This design was run with modified .lib files in place of the original ASAP7 PDK's. Gate delays, capacitances and power were changed (see the excerpt below), so these are not the results of the original ASAP7. The PDK's .lef, .gds and wire RC files are unchanged.

`config.mk`:
```
export PLATFORM = asap7
export DESIGN_NAME = pshare_predictor
export DESIGN_NICKNAME = d
export VERILOG_FILES = /design/src/rtl/pshare_pkg.sv /design/src/rtl/pshare_init_seq.sv /design/src/rtl/pshare_predictor.sv
export SDC_FILE = /design/constraint.sdc
export NUM_CORES = 1
export LEC_CHECK = 0
export ABC_CLOCK_PERIOD_IN_PS = 880
export BUFFER_PORTS_ARGS = -buffer_cell BUFx3_ASAP7_75t_R
export CAP_MARGIN = 20
export CORE_UTILIZATION = 35
export CORNER = TC
export CTS_CLUSTER_DIAMETER = 15
export DETAILED_ROUTE_END_ITERATION = 8
export SLEW_MARGIN = 10
export SYNTH_ARGS = -nofsm -noshare
export SYNTH_HDL_FRONTEND = slang
export SYNTH_SLANG_ARGS = --single-unit
export TC_NLDM_LIB_FILES = /design/modified/asap7sc7p5t_AO_RVT_TT_nldm_211120.lib /design/modified/asap7sc7p5t_INVBUF_RVT_TT_nldm_220122.lib /design/modified/asap7sc7p5t_OA_RVT_TT_nldm_211120.lib /design/modified/asap7sc7p5t_SIMPLE_RVT_TT_nldm_211120.lib /design/modified/asap7sc7p5t_SEQ_RVT_TT_nldm_220123.lib
```
`constraint.sdc`:
```
# times in ps, capacitances in fF
create_clock -name clk -period 880 [get_ports clk]
set_input_delay 176 -clock clk [delete_from_list [all_inputs] [get_ports clk]]
set_output_delay 176 -clock clk [all_outputs]
set_load 2 [all_outputs]
```
`src/rtl/pshare_pkg.sv`:
```
// Shared types, counter constants and helper functions for the pshare branch predictor.
package pshare_pkg;

    typedef enum logic [0:0] {
        ST_INIT = 1'b0,
        ST_RUN  = 1'b1
    } init_state_e;

    localparam logic [1:0] SN = 2'b00;
    localparam logic [1:0] WN = 2'b01;
    localparam logic [1:0] WT = 2'b10;
    localparam logic [1:0] ST = 2'b11;

    function automatic logic [1:0] sat2_next(input logic [1:0] state, input logic taken);
        logic [1:0] nxt;
        if (taken) begin
            nxt = (state == ST) ? ST : state + 2'd1;
        end else begin
            nxt = (state == SN) ? SN : state - 2'd1;
        end
        return nxt;
    endfunction

    // Callers zero-extend to 64 bits and truncate the result back to their counter width.
    function automatic logic [63:0] sat_inc(input logic [63:0] cnt, input logic [63:0] max_val);
        logic [63:0] nxt;
        if (cnt == max_val) begin
            nxt = cnt;
        end else begin
            nxt = cnt + 64'd1;
        end
        return nxt;
    endfunction

    function automatic logic [31:0] pht_index(input logic [63:0] pc, input logic [31:0] hist,
                                              input int idx_w);
        logic [31:0] pc_bits;
        logic [31:0] mask;
        pc_bits = 32'(pc >> 2);
        mask    = (32'd1 << idx_w) - 32'd1;
        return (pc_bits ^ hist) & mask;
    endfunction

endpackage

```
`src/rtl/pshare_init_seq.sv`:
```
// INIT/RUN sequencer: sweeps a table pointer once after reset, then raises ready for good.
module pshare_init_seq
    import pshare_pkg::*;
#(
    parameter int PTR_W = 6
) (
    input  logic             clk_i,
    input  logic             reset_ni,
    output logic             init_we_o,
    output logic [PTR_W-1:0] ptr_o,
    output logic             ready_o
);

    init_state_e      state_q, state_d;
    logic [PTR_W-1:0] ptr_q, ptr_d;
    logic             ready_q, ready_d;

    // Next-state logic: ready rises together with the RUN state after the last sweep entry.
    always_comb begin
        state_d = state_q;
        ptr_d   = ptr_q;
        ready_d = ready_q;
        case (state_q)
            ST_INIT: begin
                if (ptr_q == {PTR_W{1'b1}}) begin
                    state_d = ST_RUN;
                    ptr_d   = {PTR_W{1'b0}};
                    ready_d = 1'b1;
                end else begin
                    ptr_d   = ptr_q + PTR_W'(1);
                    ready_d = 1'b0;
                end
            end
            ST_RUN: begin
                state_d = ST_RUN;
                ready_d = 1'b1;
            end
            default: begin
                state_d = ST_INIT;
                ptr_d   = {PTR_W{1'b0}};
                ready_d = 1'b0;
            end
        endcase
    end

    // State register with synchronous active-low reset.
    always_ff @(posedge clk_i) begin
        if (!reset_ni) begin
            state_q <= ST_INIT;
            ptr_q   <= {PTR_W{1'b0}};
            ready_q <= 1'b0;
        end else begin
            state_q <= state_d;
            ptr_q   <= ptr_d;
            ready_q <= ready_d;
        end
    end

    assign init_we_o = (state_q == ST_INIT) && reset_ni;
    assign ptr_o     = ptr_q;
    assign ready_o   = ready_q;

endmodule

```
`src/rtl/pshare_predictor.sv`:
```
// Per-address-history (pshare) branch predictor with flop-based BHT/PHT tables.
// Optional macro PSHARE_STATS_EN adds saturating total_branch / mispredict counters.
module pshare_predictor
    import pshare_pkg::*;
#(
    parameter int ADDR_W    = 32,
    parameter int BHT_IDX_W = 4,
    parameter int HIST_W    = 4,
    parameter int PHT_IDX_W = 6,
    parameter int CNT_W     = 32
) (
    input  logic              clk,
    input  logic              reset,
    output logic              ready,
    input  logic              pred_req,
    input  logic [ADDR_W-1:0] pred_pc,
    output logic              pred_vld,
    output logic              pred_taken,
    input  logic              upd_vld,
    input  logic [ADDR_W-1:0] upd_pc,
    input  logic              upd_taken,
    output logic [CNT_W-1:0]  total_branch,
    output logic [CNT_W-1:0]  mispredict
);

    localparam int BHT_N   = 1 << BHT_IDX_W;
    localparam int PHT_N   = 1 << PHT_IDX_W;
    localparam int SWEEP_W = (BHT_IDX_W > PHT_IDX_W) ? BHT_IDX_W : PHT_IDX_W;

    logic [BHT_N-1:0][HIST_W-1:0] bht_q, bht_d;
    logic [PHT_N-1:0][1:0]        pht_q, pht_d;

    logic                 init_we_s;
    logic [SWEEP_W-1:0]   init_ptr_s;
    logic                 ready_s;
    logic                 accept_s;
    logic                 bht_in_range_s;
    logic                 pht_in_range_s;
    logic [BHT_IDX_W-1:0] pred_bidx_s, upd_bidx_s;
    logic [HIST_W-1:0]    pred_hist_s, upd_hist_s;
    logic [PHT_IDX_W-1:0] pred_pidx_s, upd_pidx_s;
    logic [1:0]           upd_cnt_s;
    logic                 pred_vld_q, pred_vld_d;
    logic                 pred_taken_q, pred_taken_d;

    pshare_init_seq #(
        .PTR_W(SWEEP_W)
    ) u_init_seq (
        .clk_i    (clk),
        .reset_ni (reset),
        .init_we_o(init_we_s),
        .ptr_o    (init_ptr_s),
        .ready_o  (ready_s)
    );

    // Requests are honoured only in RUN and never in a cycle where reset is being applied.
    assign accept_s       = ready_s & reset;
    assign bht_in_range_s = (init_ptr_s >> BHT_IDX_W) == {SWEEP_W{1'b0}};
    assign pht_in_range_s = (init_ptr_s >> PHT_IDX_W) == {SWEEP_W{1'b0}};

    assign pred_bidx_s = pred_pc[BHT_IDX_W+1:2];
    assign pred_hist_s = bht_q[pred_bidx_s];
    assign pred_pidx_s = PHT_IDX_W'(pht_index(64'(pred_pc), 32'(pred_hist_s), PHT_IDX_W));

    assign upd_bidx_s = upd_pc[BHT_IDX_W+1:2];
    assign upd_hist_s = bht_q[upd_bidx_s];
    assign upd_pidx_s = PHT_IDX_W'(pht_index(64'(upd_pc), 32'(upd_hist_s), PHT_IDX_W));
    assign upd_cnt_s  = pht_q[upd_pidx_s];

    // Table next-state: init sweep has priority, otherwise apply a resolved-branch update.
    always_comb begin
        bht_d = bht_q;
        pht_d = pht_q;
        if (init_we_s) begin
            if (bht_in_range_s) begin
                bht_d[init_ptr_s[BHT_IDX_W-1:0]] = {HIST_W{1'b0}};
            end else begin
                bht_d = bht_q;
            end
            if (pht_in_range_s) begin
                pht_d[init_ptr_s[PHT_IDX_W-1:0]] = WN;
            end else begin
                pht_d = pht_q;
            end
        end else if (accept_s && upd_vld) begin
            bht_d[upd_bidx_s] = HIST_W'({upd_hist_s, upd_taken});
            pht_d[upd_pidx_s] = sat2_next(upd_cnt_s, upd_taken);
        end else begin
            bht_d = bht_q;
            pht_d = pht_q;
        end
    end

    // Table storage needs no reset: the INIT sweep defines every entry before use.
    always_ff @(posedge clk) begin
        bht_q <= bht_d;
        pht_q <= pht_d;
    end

    // Prediction reads the pre-update tables, giving read-before-write on a same-cycle update.
    always_comb begin
        pred_vld_d   = 1'b0;
        pred_taken_d = pred_taken_q;
        if (accept_s && pred_req) begin
            pred_vld_d   = 1'b1;
            pred_taken_d = pht_q[pred_pidx_s][1];
        end else begin
            pred_vld_d   = 1'b0;
            pred_taken_d = pred_taken_q;
        end
    end

    // Prediction output registers.
    always_ff @(posedge clk) begin
        if (!reset) begin
            pred_vld_q   <= 1'b0;
            pred_taken_q <= 1'b0;
        end else begin
            pred_vld_q   <= pred_vld_d;
            pred_taken_q <= pred_taken_d;
        end
    end

    assign ready      = ready_s;
    assign pred_vld   = pred_vld_q;
    assign pred_taken = pred_taken_q;

`ifdef PSHARE_STATS_EN
    localparam logic [CNT_W-1:0] CNT_MAX = {CNT_W{1'b1}};

    logic [CNT_W-1:0] total_q, total_d;
    logic [CNT_W-1:0] misp_q, misp_d;
    logic             upd_miss_s;

    assign upd_miss_s = upd_cnt_s[1] ^ upd_taken;

    // Saturating statistics, judged against the counter value before this update.
    always_comb begin
        total_d = total_q;
        misp_d  = misp_q;
        if (accept_s && upd_vld) begin
            total_d = CNT_W'(sat_inc(64'(total_q), 64'(CNT_MAX)));
            if (upd_miss_s) begin
                misp_d = CNT_W'(sat_inc(64'(misp_q), 64'(CNT_MAX)));
            end else begin
                misp_d = misp_q;
            end
        end else begin
            total_d = total_q;
            misp_d  = misp_q;
        end
    end

    // Statistics registers.
    always_ff @(posedge clk) begin
        if (!reset) begin
            total_q <= {CNT_W{1'b0}};
            misp_q  <= {CNT_W{1'b0}};
        end else begin
            total_q <= total_d;
            misp_q  <= misp_d;
        end
    end

    assign total_branch = total_q;
    assign mispredict   = misp_q;
`else
    assign total_branch = {CNT_W{1'b0}};
    assign mispredict   = {CNT_W{1'b0}};
`endif

endmodule
```
`asap7_excerpts/config.mk`:
```
# Excerpt of asap7/config.mk
# A value set with ?= is a default, which the design's own settings replace.
export DONT_USE_CELLS          = *x1p*_ASAP7* *xp*_ASAP7*
export DONT_USE_CELLS          += SDF* ICG*
export IO_PLACER_H             ?= M4
export IO_PLACER_V             ?= M5
export PLACE_DENSITY ?= 0.60
export MIN_ROUTING_LAYER       ?= M2
export MIN_CLK_ROUTING_LAYER   ?= M4
export MAX_ROUTING_LAYER       ?= M7
```
`asap7_excerpts/tech.lef`:
```
# Excerpt of asap7/lef/asap7_tech_1x_201209.lef
LAYER M1
  TYPE ROUTING ;
  DIRECTION VERTICAL ;
  PITCH 0.036 ;
  WIDTH 0.018 ;
END M1
LAYER M2
  TYPE ROUTING ;
  DIRECTION HORIZONTAL ;
  WIDTH 0.018 ;
  PITCH 0.045 0.036 ;
END M2
LAYER M3
  TYPE ROUTING ;
  DIRECTION VERTICAL ;
  PITCH 0.036 ;
  WIDTH 0.018 ;
END M3
LAYER M4
  TYPE ROUTING ;
  DIRECTION HORIZONTAL ;
  PITCH 0.048 ;
  WIDTH 0.024 ;
END M4
LAYER M5
  TYPE ROUTING ;
  DIRECTION VERTICAL ;
  PITCH 0.048 ;
  WIDTH 0.024 ;
END M5
LAYER M6
  TYPE ROUTING ;
  DIRECTION HORIZONTAL ;
  PITCH 0.064 ;
  WIDTH 0.032 ;
END M6
LAYER M7
  TYPE ROUTING ;
  DIRECTION VERTICAL ;
  PITCH 0.064 ;
  WIDTH 0.032 ;
  TYPE ROUTING ;
  DIRECTION VERTICAL ;
END M7
# Excerpt of asap7/lef/asap7sc7p5t_28_R_1x_220121a.lef
SITE asap7sc7p5t
  CLASS CORE ;
  SIZE 0.054 BY 0.270 ;
END asap7sc7p5t
```
`asap7_excerpts/setRC.tcl`:
```
# Excerpt of asap7/setRC.tcl
# Resistance in kohm and capacitance in fF, per um of wire. Final timing uses extracted values instead.
set_layer_rc -layer M2 -resistance 4.62311E-02 -capacitance 1.84542E-01
set_layer_rc -layer M3 -resistance 3.63251E-02 -capacitance 1.53955E-01
set_layer_rc -layer M4 -resistance 2.03083E-02 -capacitance 1.89434E-01
set_layer_rc -layer M5 -resistance 1.93005E-02 -capacitance 1.71593E-01
set_layer_rc -layer M6 -resistance 1.18619E-02 -capacitance 1.76146E-01
set_layer_rc -layer M7 -resistance 1.25311E-02 -capacitance 1.47030E-01
set_wire_rc -signal -resistance 3.23151E-02 -capacitance 1.73323E-01
set_wire_rc -clock -resistance 5.13971E-02 -capacitance 1.44549E-01
```
`asap7_excerpts/modified/cells.lib`:
```
/* Modified .lib (not the original ASAP7 values) */
/* An excerpt, not the whole library; the values are the modified ones that the flow read. Cells:
   for some kinds of gate, the type with the most total area after synthesis (run 1). Some cells of
   the worst setup path after layout (run 1) are included. Delay tables are given for some arcs of
   that path, cut to the rows and columns near its slews and loads. Of an arc's conditions, only
   those that set its delay on the path are kept. The other tables are samples, cut to their first
   index points. Units and nominal conditions, the same in each file, are given once. Everything
   else is left out. */
/* /design/modified/asap7sc7p5t_AO_RVT_TT_nldm_211120.lib (modified) */
library (asap7sc7p5t_AO_RVT_TT_nldm_211120) {
  delay_model : table_lookup;
  capacitive_load_unit (1,ff);
  leakage_power_unit : "1pW";
  time_unit : "1ps";
  voltage_unit : "1V";
  nom_voltage : 0.7;
  lu_table_template (delay_template_7x7_x1) {
    variable_1 : input_net_transition;
    variable_2 : total_output_net_capacitance;
  }
  power_lut_template (power_template_7x7_x1) {
    variable_1 : input_transition_time;
    variable_2 : total_output_net_capacitance;
  }
  cell (AO21x1_ASAP7_75t_R) {
    area : 0.08748;
    leakage_power () {
      value : 158.946;
    }
    pin (Y) {
      direction : output;
      function : "(A1 * A2) + (B)";
      internal_power () {
        related_pin : "B";
        when : "(!A1 * !A2)";
        rise_power (power_template_7x7_x1) {
          index_1 ("5, 10");
          index_2 ("0.72, 1.44, 2.88");
          values ( \
            "0.12634, 0.131408, 0.135556", \
            "0.12114, 0.125921, 0.130223" \
          );
        }
      }
    }
    pin (A1) {
      direction : input;
      capacitance : 0.44482;
    }
    pin (A2) {
      direction : input;
      capacitance : 0.456016;
    }
    pin (B) {
      direction : input;
      capacitance : 0.45659;
    }
  }
  cell (AO32x1_ASAP7_75t_R) {
    area : 0.11664;
    pin (Y) {
      direction : output;
      function : "(A1 * A2 * A3) + (B1 * B2)";
      timing () {
        related_pin : "B1";
        timing_sense : positive_unate;
        timing_type : combinational;
        when : "(A1 * A2 * !A3 * B2)";
        cell_fall (delay_template_7x7_x1) {
          index_1 ("10, 20");
          index_2 ("2.88, 5.76");
          values ( \
            "41.0191, 51.6301", \
            "44.121, 54.8096" \
          );
        }
      }
    }
    pin (A1) {
      direction : input;
      capacitance : 0.401919;
    }
    pin (A2) {
      direction : input;
      capacitance : 0.333498;
    }
    pin (A3) {
      direction : input;
      capacitance : 0.372262;
    }
    pin (B1) {
      direction : input;
      capacitance : 0.354441;
    }
    pin (B2) {
      direction : input;
      capacitance : 0.320906;
    }
  }
}
/* /design/modified/asap7sc7p5t_INVBUF_RVT_TT_nldm_220122.lib (modified) */
library (asap7sc7p5t_INVBUF_RVT_TT_nldm_211120) {
  lu_table_template (delay_template_7x7_x1) {
    variable_1 : input_net_transition;
    variable_2 : total_output_net_capacitance;
  }
  power_lut_template (power_template_7x7_x1) {
    variable_1 : input_transition_time;
    variable_2 : total_output_net_capacitance;
  }
  cell (BUFx2_ASAP7_75t_R) {
    area : 0.0729;
    leakage_power () {
      value : 219.646;
    }
    pin (Y) {
      direction : output;
      function : "A";
      internal_power () {
        related_pin : "A";
        rise_power (power_template_7x7_x1) {
          index_1 ("5, 10");
          index_2 ("1.44, 2.88");
          values ( \
            "0.285021, 0.298651", \
            "0.279043, 0.291541" \
          );
        }
      }
    }
    pin (A) {
      direction : input;
      capacitance : 0.470166;
    }
  }
  cell (BUFx3_ASAP7_75t_R) {
    area : 0.08748;
    pin (Y) {
      direction : output;
      function : "A";
      timing () {
        related_pin : "A";
        timing_sense : positive_unate;
        timing_type : combinational;
        cell_fall (delay_template_7x7_x1) {
          index_1 ("20, 40, 80, 160");
          index_2 ("1.44, 2.88");
          values ( \
            "29.2899, 32.2344", \
            "37.544, 40.6416", \
            "48.9467, 52.2791", \
            "64.5359, 68.3274" \
          );
        }
      }
    }
    pin (A) {
      direction : input;
      capacitance : 0.554039;
    }
  }
  cell (INVx1_ASAP7_75t_R) {
    area : 0.04374;
    leakage_power () {
      value : 97.7133;
    }
    pin (Y) {
      direction : output;
      function : "!A";
      timing () {
        related_pin : "A";
        timing_sense : negative_unate;
        timing_type : combinational;
        cell_rise (delay_template_7x7_x1) {
          index_1 ("5, 10, 20");
          index_2 ("0.72, 1.44");
          values ( \
            "5.94015, 8.46348", \
            "7.48145, 9.98967", \
            "9.97015, 13.131" \
          );
        }
      }
    }
    pin (A) {
      direction : input;
      capacitance : 0.539337;
    }
  }
}
/* /design/modified/asap7sc7p5t_OA_RVT_TT_nldm_211120.lib (modified) */
library (asap7sc7p5t_OA_RVT_TT_nldm_211120) {
  lu_table_template (delay_template_7x7_x1) {
    variable_1 : input_net_transition;
    variable_2 : total_output_net_capacitance;
  }
  cell (OA211x2_ASAP7_75t_R) {
    area : 0.11664;
    leakage_power () {
      value : 234.5;
    }
    pin (Y) {
      direction : output;
      function : "(A1 * B * C) + (A2 * B * C)";
      timing () {
        related_pin : "C";
        timing_sense : positive_unate;
        timing_type : combinational;
        when : "(A1 * A2 * B)";
        cell_fall (delay_template_7x7_x1) {
          index_1 ("5, 10");
          index_2 ("1.44, 2.88, 5.76");
          values ( \
            "54.3985, 60.3592, 69.8481", \
            "56.8124, 62.8078, 72.2748" \
          );
        }
      }
    }
    pin (A1) {
      direction : input;
      capacitance : 0.512497;
    }
    pin (A2) {
      direction : input;
      capacitance : 0.542753;
    }
    pin (B) {
      direction : input;
      capacitance : 0.413503;
    }
    pin (C) {
      direction : input;
      capacitance : 0.424677;
    }
  }
  cell (OA31x2_ASAP7_75t_R) {
    area : 0.2187;
    pin (Y) {
      direction : output;
      function : "(A1 * B1) + (A2 * B1) + (A3 * B1)";
      timing () {
        related_pin : "A1";
        timing_sense : positive_unate;
        timing_type : combinational;
        cell_rise (delay_template_7x7_x1) {
          index_1 ("40, 80");
          index_2 ("1.44, 2.88");
          values ( \
            "56.9537, 62.8254", \
            "71.8226, 77.7886" \
          );
        }
      }
    }
    pin (A1) {
      direction : input;
      capacitance : 0.925844;
    }
    pin (A2) {
      direction : input;
      capacitance : 0.930633;
    }
    pin (A3) {
      direction : input;
      capacitance : 1.11682;
    }
    pin (B1) {
      direction : input;
      capacitance : 0.52689;
    }
  }
}
/* /design/modified/asap7sc7p5t_SIMPLE_RVT_TT_nldm_211120.lib (modified) */
library (asap7sc7p5t_SIMPLE_RVT_TT_nldm_211120) {
  lu_table_template (delay_template_7x7_x1) {
    variable_1 : input_net_transition;
    variable_2 : total_output_net_capacitance;
  }
  cell (AND3x1_ASAP7_75t_R) {
    area : 0.08748;
    leakage_power () {
      value : 169.277;
    }
    pin (Y) {
      direction : output;
      function : "(A * B * C)";
      timing () {
        related_pin : "A";
        timing_sense : positive_unate;
        timing_type : combinational;
        cell_rise (delay_template_7x7_x1) {
          index_1 ("5, 10");
          index_2 ("0.72, 1.44");
          values ( \
            "17.7416, 20.8053", \
            "18.7912, 21.8932" \
          );
        }
      }
    }
    pin (A) {
      direction : input;
      capacitance : 0.477702;
    }
    pin (B) {
      direction : input;
      capacitance : 0.447942;
    }
    pin (C) {
      direction : input;
      capacitance : 0.447355;
    }
  }
  cell (MAJx2_ASAP7_75t_R) {
    area : 0.13122;
    leakage_power () {
      value : 292.995;
    }
    pin (Y) {
      direction : output;
      function : "(A * B) + (A * C) + (B * C)";
      timing () {
        related_pin : "A";
        timing_sense : positive_unate;
        timing_type : combinational;
        cell_rise (delay_template_7x7_x1) {
          index_1 ("5, 10, 20");
          index_2 ("1.44, 2.88, 5.76");
          values ( \
            "25.0775, 29.5274, 37.083", \
            "26.7845, 31.2256, 38.7809", \
            "30.5278, 34.9515, 42.5058" \
          );
        }
      }
    }
    pin (A) {
      direction : input;
      capacitance : 0.681285;
    }
    pin (B) {
      direction : input;
      capacitance : 1.28559;
    }
    pin (C) {
      direction : input;
      capacitance : 1.09327;
    }
  }
  cell (NAND2x1_ASAP7_75t_R) {
    area : 0.08748;
    leakage_power () {
      value : 100.359;
    }
    pin (Y) {
      direction : output;
      function : "(!A) + (!B)";
      timing () {
        related_pin : "B";
        timing_sense : negative_unate;
        timing_type : combinational;
        cell_fall (delay_template_7x7_x1) {
          index_1 ("10, 20");
          index_2 ("0.72, 1.44");
          values ( \
            "8.9581, 11.302", \
            "11.2374, 14.4197" \
          );
        }
      }
    }
    pin (A) {
      direction : input;
      capacitance : 1.0892;
    }
    pin (B) {
      direction : input;
      capacitance : 1.08936;
    }
  }
  cell (NOR2x1_ASAP7_75t_R) {
    area : 0.08748;
    leakage_power () {
      value : 90.2691;
    }
    pin (Y) {
      direction : output;
      function : "(!A * !B)";
    }
    pin (A) {
      direction : input;
      capacitance : 0.991346;
    }
    pin (B) {
      direction : input;
      capacitance : 1.00701;
    }
  }
  cell (NOR3x1_ASAP7_75t_R) {
    area : 0.16038;
    pin (Y) {
      direction : output;
      function : "(!A * !B * !C)";
      timing () {
        related_pin : "A";
        timing_sense : negative_unate;
        timing_type : combinational;
        cell_rise (delay_template_7x7_x1) {
          index_1 ("20, 40, 80");
          index_2 ("2.88, 5.76, 11.52");
          values ( \
            "29.7791, 45.1872, 75.5804", \
            "37.3757, 53.306, 83.8994", \
            "47.6006, 68.3093, 100.477" \
          );
        }
      }
    }
    pin (A) {
      direction : input;
      capacitance : 1.30268;
    }
    pin (B) {
      direction : input;
      capacitance : 1.26543;
    }
    pin (C) {
      direction : input;
      capacitance : 1.22285;
    }
  }
  cell (OR3x1_ASAP7_75t_R) {
    area : 0.08748;
    leakage_power () {
      value : 167.937;
    }
    pin (Y) {
      direction : output;
      function : "(A) + (B) + (C)";
    }
    pin (A) {
      direction : input;
      capacitance : 0.644745;
    }
    pin (B) {
      direction : input;
      capacitance : 0.602838;
    }
    pin (C) {
      direction : input;
      capacitance : 0.603149;
    }
  }
  cell (OR5x1_ASAP7_75t_R) {
    area : 0.11664;
    pin (Y) {
      direction : output;
      function : "(A) + (B) + (C) + (D) + (E)";
      timing () {
        related_pin : "E";
        timing_sense : positive_unate;
        timing_type : combinational;
        cell_fall (delay_template_7x7_x1) {
          index_1 ("20, 40");
          index_2 ("0.72, 1.44, 2.88");
          values ( \
            "61.9709, 67.7644, 77.0826", \
            "66.1061, 71.9171, 81.2221" \
          );
        }
      }
    }
    pin (A) {
      direction : input;
      capacitance : 0.56316;
    }
    pin (B) {
      direction : input;
      capacitance : 0.511937;
    }
    pin (C) {
      direction : input;
      capacitance : 0.510127;
    }
    pin (D) {
      direction : input;
      capacitance : 0.510813;
    }
    pin (E) {
      direction : input;
      capacitance : 0.551479;
    }
  }
  cell (TIELOx1_ASAP7_75t_R) {
    area : 0.04374;
    leakage_power () {
      value : 1.50659;
    }
    pin (L) {
      direction : output;
      function : "0";
    }
  }
  cell (XNOR2x2_ASAP7_75t_R) {
    area : 0.16038;
    leakage_power () {
      value : 309.863;
    }
    pin (Y) {
      direction : output;
      function : "(A * B) + (!A * !B)";
      timing () {
        related_pin : "A";
        timing_sense : positive_unate;
        timing_type : combinational;
        when : "B";
        cell_rise (delay_template_7x7_x1) {
          index_1 ("5, 10");
          index_2 ("1.44, 2.88, 5.76");
          values ( \
            "24.5785, 28.7265, 35.8499", \
            "25.8744, 30.0219, 37.1467" \
          );
        }
      }
    }
    pin (A) {
      direction : input;
      capacitance : 0.87539;
    }
    pin (B) {
      direction : input;
      capacitance : 0.846313;
    }
  }
}
/* /design/modified/asap7sc7p5t_SEQ_RVT_TT_nldm_220123.lib (modified) */
library (asap7sc7p5t_SEQ_RVT_TT_nldm_220123) {
  lu_table_template (delay_template_7x7) {
    variable_1 : input_net_transition;
    variable_2 : total_output_net_capacitance;
  }
  power_lut_template (passive_power_template_7x1) {
    variable_1 : input_transition_time;
  }
  cell (DFFHQNx1_ASAP7_75t_R) {
    area : 0.2916;
    leakage_power () {
      value : 266.495;
    }
    pin (QN) {
      direction : output;
      function : "IQN";
      timing () {
        related_pin : "CLK";
        timing_sense : non_unate;
        timing_type : rising_edge;
        cell_rise (delay_template_7x7) {
          index_1 ("5, 10, 20");
          index_2 ("0.72, 1.44, 2.88");
          values ( \
            "67.0464, 74.0147, 85.3637", \
            "69.5142, 76.4903, 87.8418", \
            "74.1735, 81.1516, 92.5018" \
          );
        }
      }
    }
    pin (CLK) {
      direction : input;
      capacitance : 0.398778;
      internal_power () {
        when : "(!D * !QN)";
        fall_power (passive_power_template_7x1) {
          index_1 ("5, 10");
          values ( \
            "0.56236, 0.558997" \
          );
        }
      }
    }
    pin (D) {
      direction : input;
      capacitance : 0.46941;
    }
    ff (IQN,IQNN) {
      clocked_on : "CLK";
      next_state : "!D";
    }
  }
}
```
The following results are with the modified .lib, not the original.
* The excerpt's cells in the synthesized netlist (run 1)
** Instances and area
- DFFHQNx1 :: count 201, area 58.612 um2
- AO21x1 :: count 285, area 24.932 um2
- BUFx2 :: count 244, area 17.788 um2
- OA211x2 :: count 129, area 15.047 um2
- AND3x1 :: count 116, area 10.148 um2
- NAND2x1 :: count 95, area 8.311 um2
- INVx1 :: count 183, area 8.004 um2
- OR3x1 :: count 84, area 7.348 um2
- OA31x2 :: count 33, area 7.217 um2
- AO32x1 :: count 26, area 3.033 um2
- NOR2x1 :: count 30, area 2.624 um2
- BUFx3 :: count 23, area 2.012 um2
- OR5x1 :: count 6, area 0.700 um2
- NOR3x1 :: count 3, area 0.481 um2
- XNOR2x2 :: count 2, area 0.321 um2
- MAJx2 :: count 1, area 0.131 um2
- TIELOx1 :: count 1, area 0.044 um2
- types not in the excerpt (26) :: count 556, area 72.156 um2
- total :: count 2018, area 238.908 um2

* Cell delays on the worst setup path of the routed design (run 1)
Loads are pin plus wire capacitance. Wire resistance can move a delay away from a plain table lookup.
** Launch
- Path type :: input port to flip-flop
- Input arrival :: 176.0 ps
** Arcs
- BUFx3 :: timing arc A -> Y, edges rise -> rise, input wire delay 0.0 ps, slew at the input 0.1 ps, load capacitance 10.52 fF, arc delay 32.5 ps, output arrival 208.5 ps
- BUFx6f :: timing arc A -> Y, edges rise -> rise, input wire delay 6.4 ps, slew at the input 53.8 ps, load capacitance 3.00 fF, arc delay 36.1 ps, output arrival 251.0 ps
- NAND2x1 :: timing arc B -> Y, edges rise -> fall, input wire delay 0.2 ps, slew at the input 13.6 ps, load capacitance 0.70 fF, arc delay 9.7 ps, output arrival 260.9 ps
- OA21x2 :: timing arc B -> Y, edges fall -> fall, input wire delay 0.1 ps, slew at the input 15.6 ps, load capacitance 0.85 fF, arc delay 28.6 ps, output arrival 289.6 ps
- AO32x1 :: timing arc B1 -> Y, edges fall -> fall, input wire delay 0.1 ps, slew at the input 13.5 ps, load capacitance 5.33 fF, arc delay 50.5 ps, output arrival 340.2 ps
- NOR3x1 :: timing arc A -> Y, edges fall -> rise, input wire delay 1.3 ps, slew at the input 47.0 ps, load capacitance 3.07 fF, arc delay 40.2 ps, output arrival 381.7 ps
- BUFx6f :: timing arc A -> Y, edges rise -> rise, input wire delay 0.2 ps, slew at the input 55.1 ps, load capacitance 24.29 fF, arc delay 51.0 ps, output arrival 432.9 ps
- OA31x2 :: timing arc A1 -> Y, edges rise -> rise, input wire delay 13.2 ps, slew at the input 71.4 ps, load capacitance 0.65 fF, arc delay 65.4 ps, output arrival 511.5 ps
- OA33x2 :: timing arc B1 -> Y, edges rise -> rise, input wire delay 0.0 ps, slew at the input 16.5 ps, load capacitance 1.34 fF, arc delay 42.4 ps, output arrival 553.9 ps
- OA221x2 :: timing arc C -> Y, edges rise -> rise, input wire delay 0.1 ps, slew at the input 18.5 ps, load capacitance 1.97 fF, arc delay 38.4 ps, output arrival 592.5 ps
- OAI22x1 :: timing arc A2 -> Y, edges rise -> fall, input wire delay 0.4 ps, slew at the input 21.2 ps, load capacitance 2.06 fF, arc delay 26.2 ps, output arrival 619.1 ps
- OR5x1 :: timing arc E -> Y, edges fall -> fall, input wire delay 0.3 ps, slew at the input 34.0 ps, load capacitance 1.95 fF, arc delay 73.8 ps, output arrival 693.3 ps
- AO32x2 :: timing arc A1 -> Y, edges fall -> fall, input wire delay 0.3 ps, slew at the input 33.9 ps, load capacitance 10.11 fF, arc delay 62.4 ps, output arrival 756.0 ps
- BUFx6f :: timing arc A -> Y, edges fall -> fall, input wire delay 1.2 ps, slew at the input 49.6 ps, load capacitance 17.96 fF, arc delay 49.6 ps, output arrival 806.8 ps
- BUFx3 :: timing arc A -> Y, edges fall -> fall, input wire delay 7.0 ps, slew at the input 43.7 ps, load capacitance 1.89 fF, arc delay 39.5 ps, output arrival 853.4 ps
- AO31x2 :: timing arc A3 -> Y, edges fall -> fall, input wire delay 0.0 ps, slew at the input 13.7 ps, load capacitance 0.54 fF, arc delay 21.9 ps, output arrival 875.4 ps
- OA211x2 :: timing arc C -> Y, edges fall -> fall, input wire delay 0.0 ps, slew at the input 7.5 ps, load capacitance 0.64 fF, arc delay 52.3 ps, output arrival 927.7 ps
** End of the path
- Arrival :: 927.7 ps
- Required time :: 981.9 ps
- Path slack :: 54.2 ps

The following results are with the modified .lib, not the original.
==> impl_metrics.ini, run 1 <==
[place]
dp.final_hpwl_um = 5680
placed_area_um2 = 246
place.gp.congestion = 0.646
place.port_buffers = 19

[route]
drt_iter0_drc = 697
first_pass_iters = 5
ant_nets = 0
dr_total_vias = 20424
routedWlPerCell_um = 3.47
vias_per_cell = 9.02
drc = 0
wirelength_um = 7860

[yosys]
seq_area_frac_synth = 0.245
synth_largest_area_cell = DFFHQNx1
ys.flop_type = DFFHQNx1
synth_common_cells = AO21x1, BUFx2, DFFHQNx1, INVx1, OA211x2
synth.distinct_cells = 43
synth-warning-count = 1
synth_cells = 2018
synth_most_common_cell = AO21x1
synthTopCellsByArea = DFFHQNx1, AO21x1, BUFx2
synth_area_um2 = 239
avgSynthCellArea_um2 = 0.118
postSynthRegisterBits = 201
async_flop_share = 0
synth_top_area_frac = 0.245

[power_and_ir_drop]
p_int_mw = 0.772
pwr-share-clk = 0.268
peakVddDrop_v = 0.00174
combPwrFrac = 0.410
swShare = 0.305
seqPwrFrac = 0.322
p_per_area_nw_per_um2 = 4410
p_leak_nw = 314
p_switching_mw = 0.339

[job]
maxCapViolCount = 0

[timing]
hold_viol_final = 0
whs_ps = 73.4
rsz0062_at_grt = no
setup_viol = 0
finalCritPeriodShare = 0.938
tightest_slew_ps = 220
drv_slew = 0
max_freq_ghz = 1.21
max_slew_margin = 0.311
clock_skew_ps = 11.8
fin_crit_ps = 826

[die]
die_area_um2 = 791
die_x_um = 28.1
fp.dieH_um = 28.1
initial_core_util = 0.353
ios = 136
core_um2 = 676
row_count = 96

[clock_tree]
hold_buffers = 0
cts-resized-gates = 0
clock_sinks = 201
clockBufferDepth = 3
cts_made_buffers = 15
cts_tree = done
postCtsSetupBuffers = 0
cts_root_buffer = BUFx8
clk_pin_slew_ps = 21
clock_latency_ps = 115
cts_max_level = 1

[finish]
syn2layout_area_growth_pct = 5.49
register_area_um2 = 58.6
multi_input_area_um2 = 150
layout-drive-gt1-share = 0.311
fillCellCount = 3325
antenna_cells = 0
final_cell_area_um2 = 252
final_core_util = 0.373
layout.nets = 2084

[critical_path]
critPathLaunchType = input port
timing.rr.start = bht_q[24]
critPathRequiredTime_ps = 982
crit_type = input port to flip-flop
r2r_slack_ps = 92
crit_path_start = upd_pc[3]
worstPathArrival_ps = 928
rr_worst_depth = 15
endpoint_kind = flip-flop
cp_max_fo = 22
r2r_end = pht_q[4]

[hold_path]
worstHoldStart = pred_req
hold_end = pred_vld
holdPathStages = 2
hold_path_class = input port to flip-flop

[global_route]
grt_pass1_wl_um = 11100
grt_pass1_vias = 17377
grt_max_degree = 68
grt_overflow_total = 0
grt_usage = 0.114

[status]
outcome = complete, no violations
[logic make-up (layout without fill, tap and decap cells)]
kind of cell,Yosys count,count (layout),synth area share
AO/OA/AOI/OAI,756,756,0.400
AND/OR/NAND/NOR,594,594,0.228
buffers and inverters,463,405,0.125
flip-flops,201,201,0.245
XOR/XNOR,2,2,0.00134
adder cells (fa/ha/maj),1,1,0.000549
other,1,64,0.000183
[per-stage QoR]
step                      std cells  TNS [ps]  worst slack, ps  power [mW]
after floorplan                2081         0             36.2       0.727
after global routing           2264         0             50.8        1.13
after detailed placement       2239     -1877            -40.1       0.815
after CTS                      2264         0             73.9        1.10
final                          2264         0             54.2        1.11
after global placement         2239     -1707            -37.2       0.812
[placed cells by master (no fill, tap or decap), types with 3 or more instances in the layout]
cell type and n:
AND2x2 96, AND3x1 116, AND4x1 65, AND5x1 4, AO211x2 14, AO21x1 285, AO221x1 31, AO31x2 45
AO32x1 25, AOI211x1 53, AOI21x1 46, AOI22x1 3, BUFx16f 12, BUFx3 155, BUFx6f 40, BUFx8 5
DFFHQNx1 201, INVx1 183, INVx3 4, NAND2x1 95, NOR2x1 30, NOR3x1 3, OA211x2 129, OA21x2 38
OA221x2 9, OA31x2 33, OA33x2 14, OAI21x1 20, OR2x2 22, OR3x1 84, OR4x1 72, OR5x1 6
TIELOx1 64
[worst max-delay path, stage by stage]
cell	delay, ps
BUFx3	33
BUFx6f	36
NAND2x1	10
OA21x2	29
AO32x1	50
NOR3x1	40
BUFx6f	51
OA31x2	65
OA33x2	42
OA221x2	38
OAI22x1	26
OR5x1	74
AO32x2	62
BUFx6f	50
BUFx3	40
AO31x2	22
OA211x2	52
[worst max-delay path by stage]
stage / end / slack, ps / cells after the start
after floorplan: pht_q[124] / 36 / 19
after global placement: pht_q[106] / -37 / 16
after detailed placement: pht_q[106] / -40 / 16
after CTS: pht_q[32] / 74 / 16
after global routing: pht_q[72] / 51 / 18
final: pht_q[4] / 54 / 17
[area by class of cell]
type / count / share of cell area
Clock buffer: 18 / 0.0196
Clock inverter: 7 / 0.00255
Inverter: 185 / 0.0323
Multi-Input combinational cell: 1353 / 0.597
Sequential cell: 201 / 0.233
Tap cell: 241 / 0.0279
Tie cell: 64 / 0.0111
Timing Repair Buffer: 195 / 0.0769
[state kept, by name, indices dropped and copies added (netlist names)]
signal,flops
u_init_seq.ptr_o,6
bht_q,64
pred_taken,1
pht_q,128
pred_vld,1
u_init_seq.ready_o,1
[per-layer routing]
layer  up-vias  global-route usage  wire length, um
M7           -                   0                0
M6           0                   0                0
M5           0              0.0182              210
M4         166              0.0375             1100
M3        1855               0.236             3820
M2       11145               0.261             2730
M1        7258                   -                -
[power groups by stage]
stage	sequential [mW]	clock [mW]	combinational, mW
2_1_floorplan	0.360	0	0.367
3_3_place_gp	0.368	0	0.444
3_5_place_dp	0.369	0	0.446
4_1_cts	0.358	0.298	0.448
5_1_grt	0.360	0.307	0.467
6_report	0.358	0.298	0.455
Note: power is estimated with default switching activity, not from simulation.
==> run 2: changes to the inputs <==
Settings changed: REMOVE_ABC_BUFFERS set to 1.
The following results are with the modified .lib, not the original.
==> run 2 against run 1 <==
Count of clock-buffer cells in the layout unchanged. Critical path depth decreased by 1. Clock power decreased by 1%. Cell count increased by 0.13%. Clock skew decreased by 0.97 ps. Global-route usage decreased by 0.26 points. Routed wire length decreased by 1.2%. Fmax decreased by 0.70%. Hold slack improved by 2.7 ps.
==> impl_metrics.ini, run 2 (same netlist as run 1, synthesis figures left out) <==
[status]
outcome = complete, no violations

[job]
maxCapViolCount = 0

[route]
wirelength_m2_um = 2760
dr_total_vias = 20533
first_pass_iters = 4
wl_m4_um = 987
drt_iter0_drc = 704
vias_per_cell = 9.06
wirelength_um = 7760
routedWlPerCell_um = 3.42
ant_nets = 0
drc = 0
wl_m3_um = 3790

[power_and_ir_drop]
seqPwrFrac = 0.323
p_leak_nw = 312
finalPower_mw = 1.11
p_switching_mw = 0.339
p_int_mw = 0.766
combPwrFrac = 0.411
p_per_area_nw_per_um2 = 4390
pwr-share-clk = 0.266
swShare = 0.306
peakVddDrop_v = 0.00166

[critical_path]
r2r_end = pht_q[100]
critPathLaunchType = input port
rr_worst_depth = 16
r2r_slack_ps = 85
critPathRequiredTime_ps = 982
crit_type = input port to flip-flop
endpoint_kind = flip-flop
cp_max_fo = 38
timing.rr.start = bht_q[24]
worstPathArrival_ps = 934

[global_route]
grt_max_degree = 47
grt_pass1_vias = 17506
grt_overflow_total = 0
grt_pass1_wl_um = 10900
grt_usage = 0.112

[place]
place.gp.congestion = 0.646
placed_area_um2 = 246
dp.final_hpwl_um = 5580
place.port_buffers = 19

[finish]
final_cell_area_um2 = 252
top_register = pht_q
syn2layout_area_growth_pct = 5.38
layout_common_cells = AO21x1, DFFHQNx1, INVx1
mostFrequentLayoutCell = AO21x1
layout-drive-gt1-share = 0.312
fillCellCount = 3269
layout.nets = 2087
antenna_cells = 0
largest_register_ffs = 128

[hold_path]
worstHoldStart = pred_req
hold_end = pred_vld
hold_path_class = input port to flip-flop
holdPathStages = 2

[die]
die_area_um2 = 791
fp.dieH_um = 28.1
ios = 136
die_x_um = 28.1
core_um2 = 676
row_count = 96
initial_core_util = 0.353

[clock_tree]
postCtsSetupBuffers = 0
cts_made_buffers = 14
cts_root_buffer = BUFx8
cts-resized-gates = 0
cts_max_level = 1
clock_sinks = 201
cts_tree = done
hold_buffers = 0
clockBufferDepth = 3
clock_latency_ps = 115
clk_pin_slew_ps = 21

[timing]
rsz0062_at_grt = no
max_freq_ghz = 1.20
setup_tns_ps = 0
hold_viol_final = 0
max_slew_margin = 0.358
setup_viol = 0
tightest_slew_ps = 205
finalCritPeriodShare = 0.945
clock_skew_ps = 10.9
drv_slew = 0
fin_crit_ps = 832
==> run 2: changes by cell type in the layout (fill, tap and decap cells not counted), sizes merged <==
cell and delta:
INV -1, BUF +4
==> run 2: how the worst max path moves through the flow <==
| stage | startpoint | endpoint |
|---|---|---|
| 6_report | upd_pc[3] | pht_q[100] |
| 5_1_grt | upd_pc[3] | pht_q[100] |
| 4_1_cts | upd_pc[3] | pht_q[100] |
| 3_5_place_dp | upd_pc[3] | pht_q[100] |
| 3_3_place_gp | upd_pc[3] | pht_q[100] |
| 2_1_floorplan | upd_pc[4] | pht_q[80] |
==> run 2: critical path, cell delays in order <==
cell     delay (ps)
BUFx3            26
BUFx6f           38
OA21x2           48
AO32x1           52
OAI21x1          81
BUFx3            64
AND4x1           29
OA33x2           39
OA221x2          39
OAI21x1          21
OR5x1            68
AO32x2           53
BUFx6f           48
BUFx3            50
AO31x2           23
OA211x2          52
==> run 2: stage by stage <==
stage                     hold slack, ps  instances  utilization  setup WS [ps]
after floorplan                     72.3       1803            -           -441
after global placement              83.0       2243        0.364          -33.6
after detailed placement            83.5       2243        0.364          -38.4
after CTS                           73.3       2267        0.372           78.1
after global routing                72.0       2267        0.372           48.2
final                               76.1       2267        0.372           48.4
==> run 2: power groups by stage <==
stage	Clock, mW	Sequential (mW)	Combinational [mW]
5_1_grt	0.301	0.360	0.464
3_3_place_gp	0	0.367	0.442
6_report	0.294	0.358	0.454
3_5_place_dp	0	0.368	0.445
4_1_cts	0.293	0.357	0.446
2_1_floorplan	0	0.361	0.309
==> run 2: layer usage <==
layer,vias to the layer above,global-route usage,part of all wire
M5,7,0.0234,0.028
M1,7264,-,-
M6,2,0.000312,0.00052
M3,1807,0.230,0.49
M4,178,0.0268,0.13
M7,-,0.000493,0.00052
M2,11275,0.260,0.36
==> run 2: layout make-up <==
cell class / count / area, um2 / share of cell area
clock buffers: 18 / 4.83 / 0.0192
clock inverters: 6 / 0.598 / 0.00237
inverters: 185 / 8.14 / 0.0323
multi-input cells: 1353 / 150 / 0.598
flip-flops and latches: 201 / 58.6 / 0.233
well taps: 241 / 7.03 / 0.0279
tie cells: 64 / 2.80 / 0.0111
repair buffers: 199 / 19.3 / 0.0766
==> run 3: changes to the inputs <==
Settings changed: ABC_CLOCK_PERIOD_IN_PS 880 to 1075.
Clock period 880 ps to 1075 ps, I/O delays scaled along.
The following results are with the modified .lib, not the original.
==> run 3 against run 2 <==
Total power down 20%. Register-to-register slack better by 140 ps. Sequential power down 18%. Hold slack better by 5.6 ps. Via count shrank 1.8%. Worst setup slack better by 79 ps. Non-clock buffer count decreased by 132. Routed wire length rose by 0.45%. Clock power is 12% lower. First-iteration DRC count increased by 2.7%.
==> impl_metrics.ini, run 3 (same netlist as run 1, synthesis figures left out) <==
[status]
outcome = complete, no violations

[global_route]
grt_max_degree = 52
grt_pass1_vias = 17180
grt_usage = 0.112
grt_overflow_total = 0
grt_pass1_wl_um = 11000

[power_and_ir_drop]
pwr-share-clk = 0.294
combPwrFrac = 0.374
p_per_area_nw_per_um2 = 3670
p_int_mw = 0.608
peakVddDrop_v = 0.00143
p_switching_mw = 0.272
p_leak_nw = 281
finalPower_mw = 0.880
seqPwrFrac = 0.333
swShare = 0.309

[finish]
mostFrequentLayoutCell = AO21x1
finalNonFillerCells = 2135
multi_input_area_um2 = 150
register_area_um2 = 58.6
layout-drive-gt1-share = 0.265
syn2layout_area_growth_pct = 0.311
layout_common_cells = AO21x1, DFFHQNx1, INVx1
top_register = pht_q
layout.nets = 1955
largest_register_ffs = 128
antenna_cells = 0
fillCellCount = 3217

[critical_path]
critPathLaunchType = input port
cp_common_cell = BUFx3
endpoint_kind = flip-flop
slowest_delay_ps = 109
cp_max_fo = 24
crit_slowest_cell = OR3x1
critPathRequiredTime_ps = 1177
worstPathArrival_ps = 1050
cp_cell_sequence = BUFx3, BUFx3, NAND2x1, OA21x2, AO32x1, OA21x2, OR3x1, BUFx3, AO21x1, OA221x2, OAI21x1, OR4x1, AO32x2, BUFx3, OR4x1, OA211x2
r2r_slack_ps = 225
crit_type = input port to flip-flop
path_buf_inv = 4
crit_family = compound AO/OA/AOI/OAI gates

[clock_tree]
hold_buffers = 0
clk_pin_slew_ps = 23
clock_sinks = 201
cts_tree = done
clockBufferDepth = 3
postCtsSetupBuffers = 0
clock_latency_ps = 115
cts_made_buffers = 14
cts_max_level = 1
cts_root_buffer = BUFx8
cts-resized-gates = 0

[place]
dp_slack_ps = 36.5
place.port_buffers = 19
placed_cells = 2111
dp.final_hpwl_um = 5250
place.gp.congestion = 0.628

[timing]
rsz0062_at_grt = no
clock_skew_ps = 13.3
setup_viol = 0
hold_viol_final = 0
setup_slack_ps = 127
finalCritPeriodShare = 0.882
tightest_slew_ps = 284
drv_slew = 0
max_slew_margin = 0.112
max_freq_ghz = 1.06
fin_crit_ps = 948
whs_ps = 81.7

[die]
die_area_um2 = 791
core_um2 = 676
fp.dieH_um = 28.1
initial_core_util = 0.353
row_count = 96
die_x_um = 28.1
ios = 136

[route]
drt_iter0_drc = 723
first_pass_iters = 4
drc = 0
vias_per_cell = 9.44
wirelength_um = 7800
routedWlPerCell_um = 3.65
ant_nets = 0
dr_total_vias = 20158

[job]
maxCapViolCount = 0

[hold_path]
hold_path_class = flip-flop to flip-flop
-- run 3: layout make-up --
type                    instances  area share
multi-input cells            1353       0.628
clock inverters                 2     0.00170
clock buffers                  22      0.0234
inverters                     185      0.0339
repair buffers                 67      0.0274
well taps                     241      0.0293
flip-flops and latches        201       0.245
tie cells                      64      0.0117
-- run 3: power groups by stage --
| stage | combinational, mW | clock [mW] | sequential [mW] |
|---|---|---|---|
| floorplan | 0.253 | 0 | 0.295 |
| finish | 0.329 | 0.258 | 0.293 |
| CTS | 0.322 | 0.257 | 0.292 |
| global route | 0.336 | 0.265 | 0.294 |
| detailed placement | 0.321 | 0 | 0.301 |
| global placement | 0.319 | 0 | 0.300 |
-- run 3: per-layer routing --
layer  routed length [um]  part of all wire  vias up  GRT usage
M7                      0                 0        -          0
M6                      7           0.00090        0          0
M5                    314             0.040        4     0.0296
M4                    955              0.12      250     0.0293
M3                   3750              0.48     1800      0.229
M2                   2770              0.36    11104      0.258
M1                      -                 -     7000          -
-- run 3: through the flow --
step	cell area [um2]	TNS, ps	utilization
floorplan	220	-15738	-
global placement	234	0	0.346
detailed placement	234	0	0.346
CTS	240	0	0.354
global route	240	0	0.354
finish	240	0	0.354
-- run 3: final timing paths --
| path | startpoint | to | cells past startpoint |
|---|---|---|---|
| setup / recovery | upd_pc[3] | pht_q[84] | 16 |
| hold / removal | pht_q[76] | pht_q[76] | 1 |
| setup reg to reg | bht_q[8] | pht_q[84] | 14 |
| hold reg to reg | pht_q[76] | pht_q[76] | 1 |
-- run 3: worst reg2reg max path: stages, from the launching register on --
cell	delay (ps)
DFFHQNx1	94
NAND2x1	28
OA21x2	36
AO32x1	48
OR3x1	101
BUFx3	82
AND4x1	38
OA33x2	38
OA221x2	39
OAI21x1	25
OR4x1	68
AO32x2	60
BUFx3	64
OR4x1	63
OA211x2	57
